[config.mk]
export PLATFORM = ihp-sg13g2
export DESIGN_NAME = imem_boot_loader
export DESIGN_NICKNAME = d
export VERILOG_FILES = /design/src/rtl/imem_boot_loader.sv
export SDC_FILE = /design/constraint.sdc
export NUM_CORES = 1
export LEC_CHECK = 0
export BUFFER_PORTS_ARGS = -buffer_cell sg13g2_buf_2
export CORE_ASPECT_RATIO = 1.2
export CORE_MARGIN = 22
export CORE_UTILIZATION = 35
export CTS_BUF_LIST = sg13g2_buf_4 sg13g2_buf_8 sg13g2_buf_16
export DETAILED_ROUTE_END_ITERATION = 7
export SLEW_MARGIN = 20
export SYNTH_ARGS = -nofsm -noshare
export SYNTH_HDL_FRONTEND = slang
export SYNTH_SLANG_ARGS = --single-unit
[constraint.sdc]
create_clock -name clk -period 3.3 [get_ports clk]
set_clock_uncertainty 0.2 [all_clocks]
set_input_delay 0.66 -clock clk [delete_from_list [all_inputs] [get_ports clk]]
set_output_delay 0.66 -clock clk [all_outputs]
set_load 0.005 [all_outputs]
[src/rtl/imem_boot_loader.sv]
// Boot loader: parses a framed byte stream into instruction-memory writes and releases core reset.
// Define LOADER_CHECKSUM_EN to require a trailing XOR checksum byte per frame.
module imem_boot_loader #(
    parameter int unsigned ADDR_WIDTH = 8,
    parameter logic [7:0]  SYNC_BYTE  = 8'hA5
) (
    input  logic                  clk,
    input  logic                  reset,
    input  logic                  rx_valid,
    input  logic [7:0]            rx_data,
    output logic                  rx_ready,
    output logic                  imem_we,
    output logic [ADDR_WIDTH-1:0] imem_addr,
    output logic [31:0]           imem_wdata,
    output logic                  core_reset,
    output logic                  load_done,
    output logic                  load_err
);

    typedef enum logic [2:0] {
        ST_IDLE   = 3'd0,
        ST_LEN_LO = 3'd1,
        ST_LEN_HI = 3'd2,
        ST_DATA   = 3'd3,
        ST_CSUM   = 3'd4,
        ST_DONE   = 3'd5,
        ST_ERR    = 3'd6
    } state_t;

    localparam logic [16:0] MAX_WORDS = 17'd1 << ADDR_WIDTH;
`ifdef LOADER_CHECKSUM_EN
    localparam state_t TAIL_STATE = ST_CSUM;
`else
    localparam state_t TAIL_STATE = ST_DONE;
`endif

    function automatic logic [7:0] csum_fold(input logic [7:0] acc, input logic [7:0] b);
        return acc ^ b;
    endfunction

    state_t      state_r;
    logic [15:0] count_r;
    logic [15:0] word_idx_r;
    logic [1:0]  byte_idx_r;
    logic [23:0] word_buf_r;
    logic [7:0]  csum_r;
    logic        last_wr_r;

    logic        accept_s;
    logic [15:0] len_s;

    // Handshake qualifier and the full word count as seen during the high length byte
    always_comb begin
        accept_s = rx_valid && rx_ready;
        len_s    = {rx_data, count_r[7:0]};
    end

    // Frame parser FSM with all outputs registered
    always_ff @(posedge clk or posedge reset) begin
        if (reset) begin
            state_r    <= ST_IDLE;
            rx_ready   <= 1'b1;
            imem_we    <= 1'b0;
            imem_addr  <= '0;
            imem_wdata <= 32'h0000_0000;
            core_reset <= 1'b1;
            load_done  <= 1'b0;
            load_err   <= 1'b0;
            count_r    <= 16'h0000;
            word_idx_r <= 16'h0000;
            byte_idx_r <= 2'd0;
            word_buf_r <= 24'h00_0000;
            csum_r     <= 8'h00;
            last_wr_r  <= 1'b0;
        end else begin
            imem_we <= 1'b0;
            case (state_r)
                ST_IDLE: begin
                    if (accept_s && (rx_data == SYNC_BYTE)) begin
                        state_r <= ST_LEN_LO;
                        csum_r  <= 8'h00;
                    end
                end
                ST_LEN_LO: begin
                    if (accept_s) begin
                        count_r[7:0] <= rx_data;
                        state_r      <= ST_LEN_HI;
                    end
                end
                ST_LEN_HI: begin
                    if (accept_s) begin
                        count_r[15:8] <= rx_data;
                        word_idx_r    <= 16'h0000;
                        byte_idx_r    <= 2'd0;
                        if ({1'b0, len_s} > MAX_WORDS) begin
                            state_r  <= ST_ERR;
                            rx_ready <= 1'b0;
                            load_err <= 1'b1;
                        end else if (len_s == 16'h0000) begin
                            state_r    <= TAIL_STATE;
                            rx_ready   <= (TAIL_STATE != ST_DONE);
                            load_done  <= (TAIL_STATE == ST_DONE);
                            core_reset <= (TAIL_STATE != ST_DONE);
                        end else begin
                            state_r <= ST_DATA;
                        end
                    end
                end
                ST_DATA: begin
                    // The final word's write cycle stalls the stream so no byte slips in before the tail
                    if (last_wr_r) begin
                        last_wr_r  <= 1'b0;
                        state_r    <= TAIL_STATE;
                        rx_ready   <= (TAIL_STATE != ST_DONE);
                        load_done  <= (TAIL_STATE == ST_DONE);
                        core_reset <= (TAIL_STATE != ST_DONE);
                    end else if (accept_s) begin
                        csum_r <= csum_fold(csum_r, rx_data);
                        if (byte_idx_r == 2'd3) begin
                            imem_we    <= 1'b1;
                            imem_addr  <= word_idx_r[ADDR_WIDTH-1:0];
                            imem_wdata <= {rx_data, word_buf_r};
                            word_idx_r <= word_idx_r + 16'd1;
                            byte_idx_r <= 2'd0;
                            if ((word_idx_r + 16'd1) == count_r) begin
                                last_wr_r <= 1'b1;
                                rx_ready  <= 1'b0;
                            end
                        end else begin
                            word_buf_r <= {rx_data, word_buf_r[23:8]};
                            byte_idx_r <= byte_idx_r + 2'd1;
                        end
                    end
                end
                ST_CSUM: begin
                    if (accept_s) begin
                        rx_ready <= 1'b0;
                        if (rx_data == csum_r) begin
                            state_r    <= ST_DONE;
                            load_done  <= 1'b1;
                            core_reset <= 1'b0;
                        end else begin
                            state_r  <= ST_ERR;
                            load_err <= 1'b1;
                        end
                    end
                end
                ST_DONE: begin
                    rx_ready <= 1'b0;
                end
                ST_ERR: begin
                    rx_ready <= 1'b0;
                end
                default: begin
                    state_r  <= ST_ERR;
                    rx_ready <= 1'b0;
                    load_err <= 1'b1;
                end
            endcase
        end
    end

endmodule

# Yosys cells after proc, flatten, opt, wreduce, memory -nomap -nowiden
# Index checks and enable logic that the tools add are counted.
# totals
register_bits,115
inputBits,11
out_inout_bits,45
word_cells,130
# op_classes
addsub,2
n_lt_le_gt_ge,1
n_eq_ne,27
mux,58
n_bitwise,6
n_reduce_logical,21
# ops
cell,n
$mux W16,4
$pmux W16 S2,1
$mux W1,31
$ne A2 B2 Y1 const B,13
$mux W8,3
$mux W3,7
$pmux W3 S6,1
$add A16 B1 Y16 const B,1
$eq A16 B16 Y1,1
$gt A16 B9 Y1 const B,1
$logic_not A16 Y1,1
$pmux W8 S2,1
$reduce_and A4 Y1,4
$reduce_and A7 Y1,2
$ne A3 B3 Y1 const B,4
$mux W2,5
$reduce_and A5 Y1,2
$eq A3 B3 Y1 const B,3
$pmux W1 S3,3
$eq A8 B8 Y1,1
$eq A8 B8 Y1 const B,1
$xor A8 B8 Y8,1
$eq A3 B2 Y1 const B,2
$reduce_and A6 Y1,1
13 further kinds,21

# Depth between registers and ports, before layout
# Gate-level depths: netlist of the first run.
# depth
ltp_word,7
depth_mapped,10
mapped_depth_nobuf,6

# Worst setup path before layout of the first run
# No wires, ideal clock.
# synth_path
path_kind,input to register
from,input port rx_data[1]
to,register state_r[0]
setup_ns,0.117
arrival_ns,1.525
required_ns,2.983
setup_slack_ns,1.459
path_stages,7
n_path_buf,1
cell_sequence,buf_2 -> or4_1 -> nor4_2 -> and2_1 -> a22oi_1 -> o21ai_1 -> a21o_1
# synth_between
elab_chain_cells,4
word_cells_on_any_way,11
cone_classes,order compare (1); eq/ne (3); mux (5); reduce/logical (2)
# synth_lines
item,line_no,source
start: declaration,10,"input logic [7:0] rx_data,"
$gt A16 B9 Y1 (tied with other cells),95,"if ({1'b0, len_s} > MAX_WORDS) begin"
$mux W3 (tied with other cells),95,
$mux W3 (tied with other cells),91,if (accept_s) begin
$pmux W3 S6 / $reduce_and A6 Y1 (equally long branches),-,
end signal: assignment,80,state_r <= ST_LEN_LO;
end signal: assignment,96,state_r <= ST_ERR;
end signal: assignment,100,state_r <= TAIL_STATE;
end: declaration,41,state_t state_r;
# Several ways; a longest one is shown, not always the timed one. The select of a mux whose other input is x is not followed.
# A chain may end at the register's enable or synchronous reset.

# Worst setup path in the final report of the first run
# layout_path
from,register word_idx_r[2]
to,register rx_ready
# layout_between
elab_chain_cells,4
# layout_lines
item,line_no,source
start: declaration,43,logic [15:0] word_idx_r;
start signal: assignment,123,word_idx_r <= word_idx_r + 16'd1;
$add A16 B1 Y16,125,if ((word_idx_r + 16'd1) == count_r) begin
$eq A16 B16 Y1,125,
$ne A3 B3 Y1 (no line),-,
$reduce_and A7 Y1 (no line),-,
end signal: assignment,101,rx_ready <= (TAIL_STATE != ST_DONE);
end signal: assignment,114,rx_ready <= (TAIL_STATE != ST_DONE);
end: declaration,11,"output logic rx_ready,"
# No other way between the ends.

==> impl_results.md, run 1 <==
- Status: finished, violations left
- Failing checks: max-fanout violations
- IO Count: 56
- Pleak: 1140 nW
- Pwr/cell area: ~320 nW/um^2
- Placed inst area: 10600 um^2
- Crit share post-route: a little over three fifths
- Max-Cap Viols: 0
- Pins over their fanout limit: 1
- Dpl hpwl: between 10 and 15 mm
- Post-route ant nets: 0
- Hold crit path type: reg -> reg
- CTS tree: done
- Drt drc: 0
- CP Data Required Time: between 3 and 4 ns
- Clock Tree Buf Depth: 3
- RSZ-0062 raised after global routing: false
- Worst EP arrival: approximately 2.1 ns
- Syn nets: roughly 520
- VDD IR max: about 0.0029 V
- Crit-path max cell delay: ~0.32 ns
- Yosys warns: 1
- Sequential cell area fraction in the yosys report: a little over half
- Vias in the first global route: 4310
- Vias per cell: ~6.6
- Htree depth: 5
- GRT overflow: 0
- Crit Reg-Reg Endpoint: rx_ready
- Num CTS Buffers: approximately 50
- Die X: 201 um
- Largest net degree at the start of global routing: 17
- Util after Layout: roughly 42%
- Area Growth Syn to Fin: 18.1%
- Largest fanout on the critical path: 7
- Launching point of the worst reg2reg path: word_idx_r[2]
- Critical Path Start Type: register
- Worst skew pair latency: 0.36 ns
- First-pass GRT wire length: approximately 29 mm
- Cts-stage hold buffer count: 0
- Yosys reg bits: ~120
- GRT Total Usage: under 10%
- Commonest non-fill, non-tap cell in the layout: dfrbpq_1
- Ant. Diodes: 0
- Pre-antenna DRT Iters: 4
- Initial cell density of the core: 35.7%
- Max Fclk: a little under 0.5 GHz
- Cell area after layout: 12200 um^2
- Vias post-DR: 4200
- WL per Instance: 29.0 um
- GPL Wtd Cong: about 0.47
- Final wirelength: 18.4 mm
- Ratio of cells with drive above 1 in the final layout: a little under a fifth
- Antenna violations before repair: 0
- Worst rel slew slack: roughly 69%
- Layout Nets: between 600 and 700
- Most frequent cells in the layout: dfrbpq_1, mux2_1, o21ai_1, buf_2, buf_1
- CP max-delay cell: nor4_1
- Hold Crit Start: imem_addr[5]
- Measured slew at the worst slew-check pin: 0.774 ns
- Minimum clock period: just over 2 ns
- CP Class: reg -> reg
- Reg-to-reg setup timing slack: between 1 and 1.5 ns
- WHS Path Cells: 2
- CP Cell Sequence: nand3_1 > nor4_1 > mux2_1 > nor4_1 > nand4_1 > o21ai_1
- Core area: approximately 29000 um^2
- Die area: about 47000 um^2
- Hold Crit Endpoint: imem_addr[5]
- Cell depth of the worst flop-to-flop path: 6
- Clock root buffer master: buf_8
- Critical path's most frequent cell: nor4_1
- Final slew viol count: 0
- Final-report hold violation count: 0
- N_taps: 0
- # setup viols final: 0
- Worst-path clk slew: approximately 0.020 ns
- Die span in y: roughly 230 um
- Synth cell types: 38
- Syn avg cell area: just over 20 um^2
- Post_cts resized: 0
- Detailed Route Iter0 Violations: between 200 and 300
- Worst setup EP type: register
- Post-CTS setup buffer count: 0
- Gate Count Post-Synth: 511
- Std-Cell Rows: just under 50
- Fin Setup TNS: 0 ns
- IO Port Bufs: 55
- Cell Area, Synth: 10300 um^2
- Clk sinks: 115
power breakdown:
group	internal [W]	switching [W]
registers	0.00189	0.00000890
logic	0.0000227	0.0000408
clock network	0.00144	0.000554
total	0.00336	0.000603
critical path: cells and delay by family, from the launching register on:
family / cells / cell delay [ns]
AOI/OAI and AO/OA: 1 / 0.10
DFF: 1 / 0.28
muxes: 1 / 0.22
and+or+nand+nor: 4 / 1.11
cell families after synthesis:
logic type	synth area share (%)
compound gates	8.14
xor+xnor	3.37
simple gates	13.0
flops	54.5
buf+inv	6.40
mux	14.6
through the flow:
stage | hold slack [ns] | worst slack, ns | instances | power (W)
global placement | 0.0810 | 1.02 | 573 | 0.00198
global route | 0.118 | 1.00 | 635 | 0.00407
CTS | 0.0940 | 1.21 | 635 | 0.00398
floorplan | 0.0702 | 0.260 | 511 | 0.00196
finish | 0.0921 | 1.24 | 635 | 0.00397
detailed placement | 0.0869 | 0.966 | 573 | 0.00198
per-layer routing:
layer   vias to the layer above  track usage [%]  wire, um  part of all wire (%)
Metal5                        -                0         0                     0
Metal4                        0            0.235       708                   3.9
Metal3                      118             8.13      7740                    42
Metal2                     1967             13.8      9940                    54
Metal1                     2115                -         -                     -
state kept, by name, summed over array words and instances, names as in the netlist, 2 cells and up:
register / flops
csum_r: 8
state_r: 3
word_idx_r: 16
word_buf_r: 24
byte_idx_r: 2
imem_addr: 8
imem_wdata: 32
count_r: 16
synthesized netlist by cell type (all sizes together):
cell type    n  area [um^2]
nor4         6         87.1
nand2b       6         54.4
nor2b       10         90.7
mux2        81         1470
and3         4         50.8
or2          4         36.3
inv         15         83.5
nand3       14          127
dfrbpq     115         5630
nor3         9          103
a22oi        7         75.9
nand4        8         87.1
or4          3         43.5
xnor2       22          319
a21o         5         63.5
nand2       33          247
a221oi       3         43.5
nand3b       5         63.5
xor2         2         29.0
a21oi       11          105
and2         4         36.3
nor2        30          221
and4         5         74.4
or3          2         25.4
o21ai       61          553
mux4         1         38.1
buf         45          579
worst max-delay path by stage:
stage / start / endpoint / slack [ns] / cells past startpoint
final: word_idx_r[2] / rx_ready / 1.24 / 6
after global routing: word_idx_r[2] / rx_ready / 1.00 / 6
after CTS: word_idx_r[2] / rx_ready / 1.21 / 6
after detailed placement: rx_valid / word_idx_r[1] / 0.97 / 9
after global placement: rx_valid / word_idx_r[1] / 1.02 / 9
after floorplan: reset / byte_idx_r[0] / 0.26 / 1
cell type report:
type	count	area, um^2
sequential	115	5630
inverter	15	83.5
clock buffer	49	1500
clock inverter	13	70.8
timing repair buffer	107	876
multi-input combinational	336	4050
fill	1679	16800
No activity file was read; power rests on OpenSTA's default activity.
==> inputs of run 2 (changes only) <==
- clock period: 3.3 -> 2 ns (I/O delays scaled with it)
==> run 2 against run 1 <==
  * The flow still finishes with violations (max-fanout violations)
  * Die area is the same
  * Combinational power grew 67%
  * Cell count grew 2.2%
  * Critical path type unchanged
  * Largest cell class unchanged
==> impl_results.md, run 2 (same netlist as run 1, synthesis figures left out) <==
- RSZ-0062 raised after global routing: false (unchanged)
- CP Data Required Time: 2.02 ns (was 3.33 ns)
- Htree depth: 5 (unchanged)
- Initial cell density of the core: 35.7% (unchanged)
- Fin Setup TNS: 0 ns (unchanged)
- IO Port Bufs: 55 (unchanged)
- Fill cells: 1697 (was 1679)
- GRT overflow: 0 (unchanged)
- Final-report hold violation count: 0 (unchanged)
- CP Class: reg -> reg (unchanged)
- Vias per cell: 6.43 (was 6.61)
- Num CTS Buffers: 49 (unchanged)
- Combinational share of power: 1.6% (about the same)
- Minimum clock period: 1.78 ns (was 2.06 ns)
- Cell area after layout: 12400 um^2 (was 12200 um^2)
- Most frequent cells in the layout: dfrbpq_1, mux2_1, buf_2, o21ai_1, buf_1 (was dfrbpq_1, mux2_1, o21ai_1, buf_2, buf_1)
- Tot Pwr: 0.00655 W (was 0.00397 W)
- Final slew viol count: 0 (unchanged)
- Placed inst area: 10800 um^2 (was 10600 um^2)
- Vias in the first global route: 4382 (was 4310)
- Top flop regs: imem_wdata: 32 flops, word_buf_r: 24 flops (unchanged)
- Commonest non-fill, non-tap cell in the layout: dfrbpq_1 (unchanged)
- Worst rel slew slack: 89.7% (was 69.1%)
- Pleak: 1130 nW (was 1140 nW)
- Status: finished, violations left (unchanged)
- Layout Nets: 649 (was 635)
- Max reg flops: 32 (unchanged)
- Antenna violations before repair: 0 (unchanged)
- Pre-antenna DRT Iters: 4 (unchanged)
- Switching Share: 15.2% (about the same)
- Power share of the clock group: 50.4% (about the same)
- Crit share post-route: 89.1% (was 62.5%)
- GRT Total Usage: 5.49% (was 5.40%)
- Max-Cap Viols: 0 (unchanged)
- N_taps: 0 (unchanged)
- Measured slew at the worst slew-check pin: 0.258 ns (was 0.774 ns)
- Post-CTS setup buffer count: 0 (unchanged)
- Critical Path Start Type: register (unchanged)
- WL per Instance: 29.3 um (was 29.0 um)
- Hold crit path type: in -> reg (was reg -> reg)
- FF/Latch Area: 5630 um^2 (unchanged)
- Worst skew pair latency: 0.36 ns (about the same)
- Worst setup EP type: register (unchanged)
- Pins over their fanout limit: 1 (unchanged)
- Max Fclk: 0.561 GHz (was 0.485 GHz)
- Pwr/cell area: 527 nW/um^2 (was 325 nW/um^2)
- First-pass GRT wire length: 29.4 mm (was 28.9 mm)
- Worst-path clk slew: 0.02 ns (about the same)
- Ratio of cells with drive above 1 in the final layout: 20.3% (was 18.1%)
- Part of the power in registers: 48.0% (about the same)
- Area Growth Syn to Fin: 20.0% (was 18.1%)
- Failing checks: max-fanout violations (unchanged)
- Core area: 29000 um^2 (unchanged)
- VDD IR max: 0.0108 V (was 0.00290 V)
- Die area: 46700 um^2 (unchanged)
- Multi-input gate area: 4060 um^2 (was 4050 um^2)
- Die X: 201 um (unchanged)
- Largest fanout on the critical path: 7 (unchanged)
- IO Count: 56 (unchanged)
- CTS tree: done (unchanged)
- Reg with most FFs: imem_wdata (unchanged)
- GPL Wtd Cong: 0.471 (about the same)
- Clk sinks: 115 (unchanged)
- Dpl hpwl: 14.2 mm (was 13.7 mm)
- Int Power: 0.00555 W (was 0.00336 W)
- Post-route ant nets: 0 (unchanged)
- Worst EP arrival: 1.81 ns (was 2.09 ns)
- # setup viols final: 0 (unchanged)
- Clock Tree Buf Depth: 3 (unchanged)
- Switching power total: 0.000998 W (was 0.000603 W)
- Die span in y: 232 um (unchanged)
- Clock root buffer master: buf_8 (unchanged)
- Detailed Route Iter0 Violations: 200 (was 279)
- Std-Cell Rows: 49 (unchanged)
- Vias post-DR: 4174 (was 4200)
- Final wirelength: 19.0 mm (was 18.4 mm)
- Ant. Diodes: 0 (unchanged)
- Drt drc: 0 (unchanged)
- Largest net degree at the start of global routing: 17 (unchanged)
run 2: power groups by stage:
stage	Clock, W	Combinational (W)	Sequential, W
after floorplan	0	0.0000689	0.00316
after global placement	0	0.000103	0.00316
after detailed placement	0	0.000107	0.00316
after CTS	0.00333	0.000107	0.00314
after global routing	0.00346	0.000118	0.00314
final	0.00330	0.000106	0.00314
run 2: path summary, 6_finish.rpt:
check                               from              to  slack [ns]  cells after the start
min reg2reg                 imem_addr[0]    imem_addr[0]        0.10                      2
max reg2reg                word_idx_r[4]        rx_ready        0.22                      7
min                             rx_valid        rx_ready        0.05                      3
max                        word_idx_r[4]        rx_ready        0.22                      7
max in group asynchronous          reset  imem_wdata[18]        0.88                      5
min in group asynchronous          reset      count_r[2]        0.08                      2
run 2: layout make-up:
type | count | share of cell area (%)
timing repair buffer | 121 | 8.48
clock buffer | 49 | 12.1
clock inverter | 13 | 0.570
sequential | 115 | 45.4
multi-input combinational | 336 | 32.7
inverter | 15 | 0.687
run 2: routing by layer:
| metal | vias to the layer above | wire length (um) | share of wire [%] | track usage, % |
|---|---|---|---|---|
| Metal2 | 1904 | 10500 | 55 | 14.1 |
| Metal3 | 112 | 7970 | 42 | 8.40 |
| Metal4 | 7 | 457 | 2.4 | 0 |
| Metal1 | 2151 | - | - | - |
| Metal5 | - | 23 | 0.12 | 0 |
run 2: through the flow:
step           hold WS, ns  std cells  setup slack (ns)  util (%)
2_1_floorplan       0.0702        511             0.184         -
3_3_place_gp        0.0834        585             0.191      37.3
3_5_place_dp        0.0952        587             0.177      37.3
4_1_cts             0.0403        649             0.134      42.8
5_1_grt             0.0579        649            0.0238      42.8
6_report            0.0453        649             0.218      42.8
run 2: repair_timing:
item,in CTS,in global routing
endpoints found under the setup margin,0,1
hold buffers,0,0
hold endpoints to repair,0,0
resized for setup,0,2
run 2: worst max-delay path, stage by stage, from the launching register on:
cell	delay [ns]
dfrbpq_1	0.27
and4_2	0.26
and4_1	0.25
xnor2_1	0.10
nor4_1	0.20
buf_1	0.13
nand4_1	0.12
o21ai_1	0.10
==> inputs of run 3 (changes only) <==
--- a/config.mk
+++ b/config.mk
@@ -6,10 +6,11 @@
 export NUM_CORES = 1
 export LEC_CHECK = 0
-export BUFFER_PORTS_ARGS = -buffer_cell sg13g2_buf_2
 export CORE_ASPECT_RATIO = 1.2
 export CORE_MARGIN = 22
 export CORE_UTILIZATION = 35
 export CTS_BUF_LIST = sg13g2_buf_4 sg13g2_buf_8 sg13g2_buf_16
+export CTS_CLUSTER_DIAMETER = 200
 export DETAILED_ROUTE_END_ITERATION = 7
+export DONT_BUFFER_PORTS = 1
 export SLEW_MARGIN = 20
 export SYNTH_ARGS = -nofsm -noshare
==> constraint.sdc (replaced) <==
create_clock -name clk -period 2 [get_ports clk]
set_clock_uncertainty 0.2 [all_clocks]
set_input_delay 0.4 -clock clk [delete_from_list [all_inputs] [get_ports clk]]
set_output_delay 0.4 -clock clk [all_outputs]
set_load 0.1 [all_outputs]
==> run 3 against run 2 <==
  * The run still ends with max-fanout violations unresolved
  * Routed wire length grew 1.8%
  * First-iteration DRC count up 26%
  * Die area did not move
  * Utilization decreased by 1.3 points
  * Worst setup slack better by 0.013 ns
  * Via count is 0.46% lower
  * Critical path depth stayed put
  * Total power grew 0.39%
==> impl_results.md, run 3 (same netlist as run 1, synthesis figures left out) <==
- RSZ-0062 raised after global routing: false (unchanged)
- CP max-delay cell: dfrbpq_1 (unchanged)
- Clk sinks: 115 (unchanged)
- First-pass GRT wire length: 30.1 mm (was 29.4 mm)
- Die span in y: 232 um (unchanged)
- GRT Total Usage: 5.70% (was 5.49%)
- Area Growth Syn to Fin: 16.3% (was 20.0%)
- Reg with most FFs: imem_wdata (unchanged)
- Max Fclk: 0.565 GHz (was 0.561 GHz)
- IO Count: 56 (unchanged)
- N_taps: 0 (unchanged)
- Worst skew pair latency: 0.37 ns (was 0.36 ns)
- Worst rel slew slack: 81.0% (was 89.7%)
- CTS tree: done (unchanged)
- VDD IR max: 0.00861 V (was 0.0108 V)
- CP Cell Sequence: nand3_1 > nor4_1 > mux2_1 > nor4_1 > buf_1 > nand4_1 > o21ai_1 (was and4_2 > and4_1 > xnor2_1 > nor4_1 > buf_1 > nand4_1 > o21ai_1)
- Detailed Route Iter0 Violations: 252 (was 200)
- Worst setup EP type: register (unchanged)
- Minimum clock period: 1.77 ns (was 1.78 ns)
- Pre-antenna DRT Iters: 4 (unchanged)
- Die X: 201 um (unchanged)
- Measured slew at the worst slew-check pin: 0.476 ns (was 0.258 ns)
- Htree depth: 5 (unchanged)
- Vias in the first global route: 4303 (was 4382)
- Status: finished, violations left (unchanged)
- Std-Cell Rows: 49 (unchanged)
- Pwr/cell area: 546 nW/um^2 (was 527 nW/um^2)
- Post-CTS setup buffer count: 0 (unchanged)
- GRT overflow: 0 (unchanged)
- Cts-stage hold buffer count: 9 (was 0)
- Worst EP arrival: 1.79 ns (was 1.81 ns)
- WL per Instance: 32.2 um (was 29.3 um)
- Max reg flops: 32 (unchanged)
- Final-report hold violation count: 0 (unchanged)
- Final wirelength: 19.3 mm (was 19.0 mm)
- Critical path's most frequent cell: nor4_1
- Post-route ant nets: 0 (unchanged)
- Buf/Inv on CP: 1 (unchanged)
- Core area: 29000 um^2 (unchanged)
- Top flop regs: imem_wdata: 32 flops, word_buf_r: 24 flops (unchanged)
- Most frequent cells in the layout: dfrbpq_1, mux2_1, o21ai_1, buf_1, buf_8 (was dfrbpq_1, mux2_1, buf_2, o21ai_1, buf_1)
- Antenna violations before repair: 0 (unchanged)
- Pins over their fanout limit: 1 (unchanged)
- Ratio of cells with drive above 1 in the final layout: 11.3% (was 20.3%)
- Max-Cap Viols: 0 (unchanged)
- Dpl hpwl: 13.6 mm (was 14.2 mm)
- # setup viols final: 0 (unchanged)
- IO Port Bufs: 0 (was 55)
- Critical Path Start Type: register (unchanged)
- Crit share post-route: 88.4% (was 89.1%)
- Ant. Diodes: 0 (unchanged)
- Failing checks: max-fanout violations (unchanged)
- Layout Nets: 601 (was 649)
- Commonest non-fill, non-tap cell in the layout: dfrbpq_1 (unchanged)
- CP Data Required Time: 2.02 ns (about the same)
- Vias per cell: 6.91 (was 6.43)
- Initial cell density of the core: 35.7% (unchanged)
- CP Class: reg -> reg (unchanged)
- Crit-path max cell delay: 0.25 ns (was 0.27 ns)
- Tot Pwr: 0.00657 W (was 0.00655 W)
- Clock Tree Buf Depth: 3 (unchanged)
- Hold crit path type: in -> reg (unchanged)
- Post_cts resized: 0 (unchanged)
- GPL Wtd Cong: 0.490 (was 0.471)
- Drt drc: 0 (unchanged)
- Die area: 46700 um^2 (unchanged)
- Clock root buffer master: buf_8 (unchanged)
- Vias post-DR: 4155 (was 4174)
- Top delay family on crit path: simple AND/OR/NAND/NOR gates (unchanged)
- Pleak: 1150 nW (was 1130 nW)
- Largest net degree at the start of global routing: 17 (unchanged)
- Largest fanout on the critical path: 7 (unchanged)
- Worst-path clk slew: 0.03 ns (was 0.02 ns)
- Fin Setup TNS: 0 ns (unchanged)
- Num CTS Buffers: 49 (unchanged)
- Final slew viol count: 0 (unchanged)
- Hold Slack: 0.0312 ns (was 0.0453 ns)
[run 3: worst paths after layout]
check	start	end	slack [ns]	cells after the start
setup / recovery	word_idx_r[5]	rx_ready	0.23	7
hold / removal	rx_data[0]	csum_r[0]	0.03	3
setup reg to reg	word_idx_r[5]	rx_ready	0.23	7
hold reg to reg	csum_r[6]	csum_r[6]	0.10	1
max in group asynchronous	reset	word_idx_r[10]	0.62	4
min in group asynchronous	reset	imem_wdata[21]	0.41	2
[run 3: cell type report]
| type | instances | area, um^2 |
|---|---|---|
| fill | 1680 | 17000 |
| multi-input combinational | 336 | 4050 |
| sequential | 115 | 5630 |
| inverter | 15 | 85.3 |
| clock buffer | 49 | 1500 |
| clock inverter | 13 | 70.8 |
| timing repair buffer | 73 | 688 |
[run 3: layer usage]
metal	vias up	GRT usage, %	wire (um)
Metal1	2057	-	-
Metal2	1964	15.0	10600
Metal3	130	8.32	7880
Metal4	4	0.150	792
Metal5	-	0	16
[run 3: report_power, final]
part           total, W  switching, W  internal, W
Clock           0.00332      0.000938      0.00238
Combinational  0.000104     0.0000610    0.0000432
Sequential      0.00314     0.0000196      0.00312
Total           0.00657       0.00102      0.00555
[run 3: stage by stage]
step / worst slack [ns] / util (%) / instance area, um^2 / cells
3_3_place_gp: 0.226 / 35.5 / 10300 / 529
4_1_cts: 0.225 / 41.4 / 12000 / 600
2_1_floorplan: 0.184 / - / 10300 / 511
5_1_grt: 0.0457 / 41.5 / 12000 / 601
6_report: 0.231 / 41.5 / 12000 / 601
3_5_place_dp: 0.157 / 35.5 / 10300 / 529
[run 3: worst min-delay path, stage by stage]
cell     delay, ns
nor2_1        0.03
o21ai_1       0.08
o21ai_1       0.04
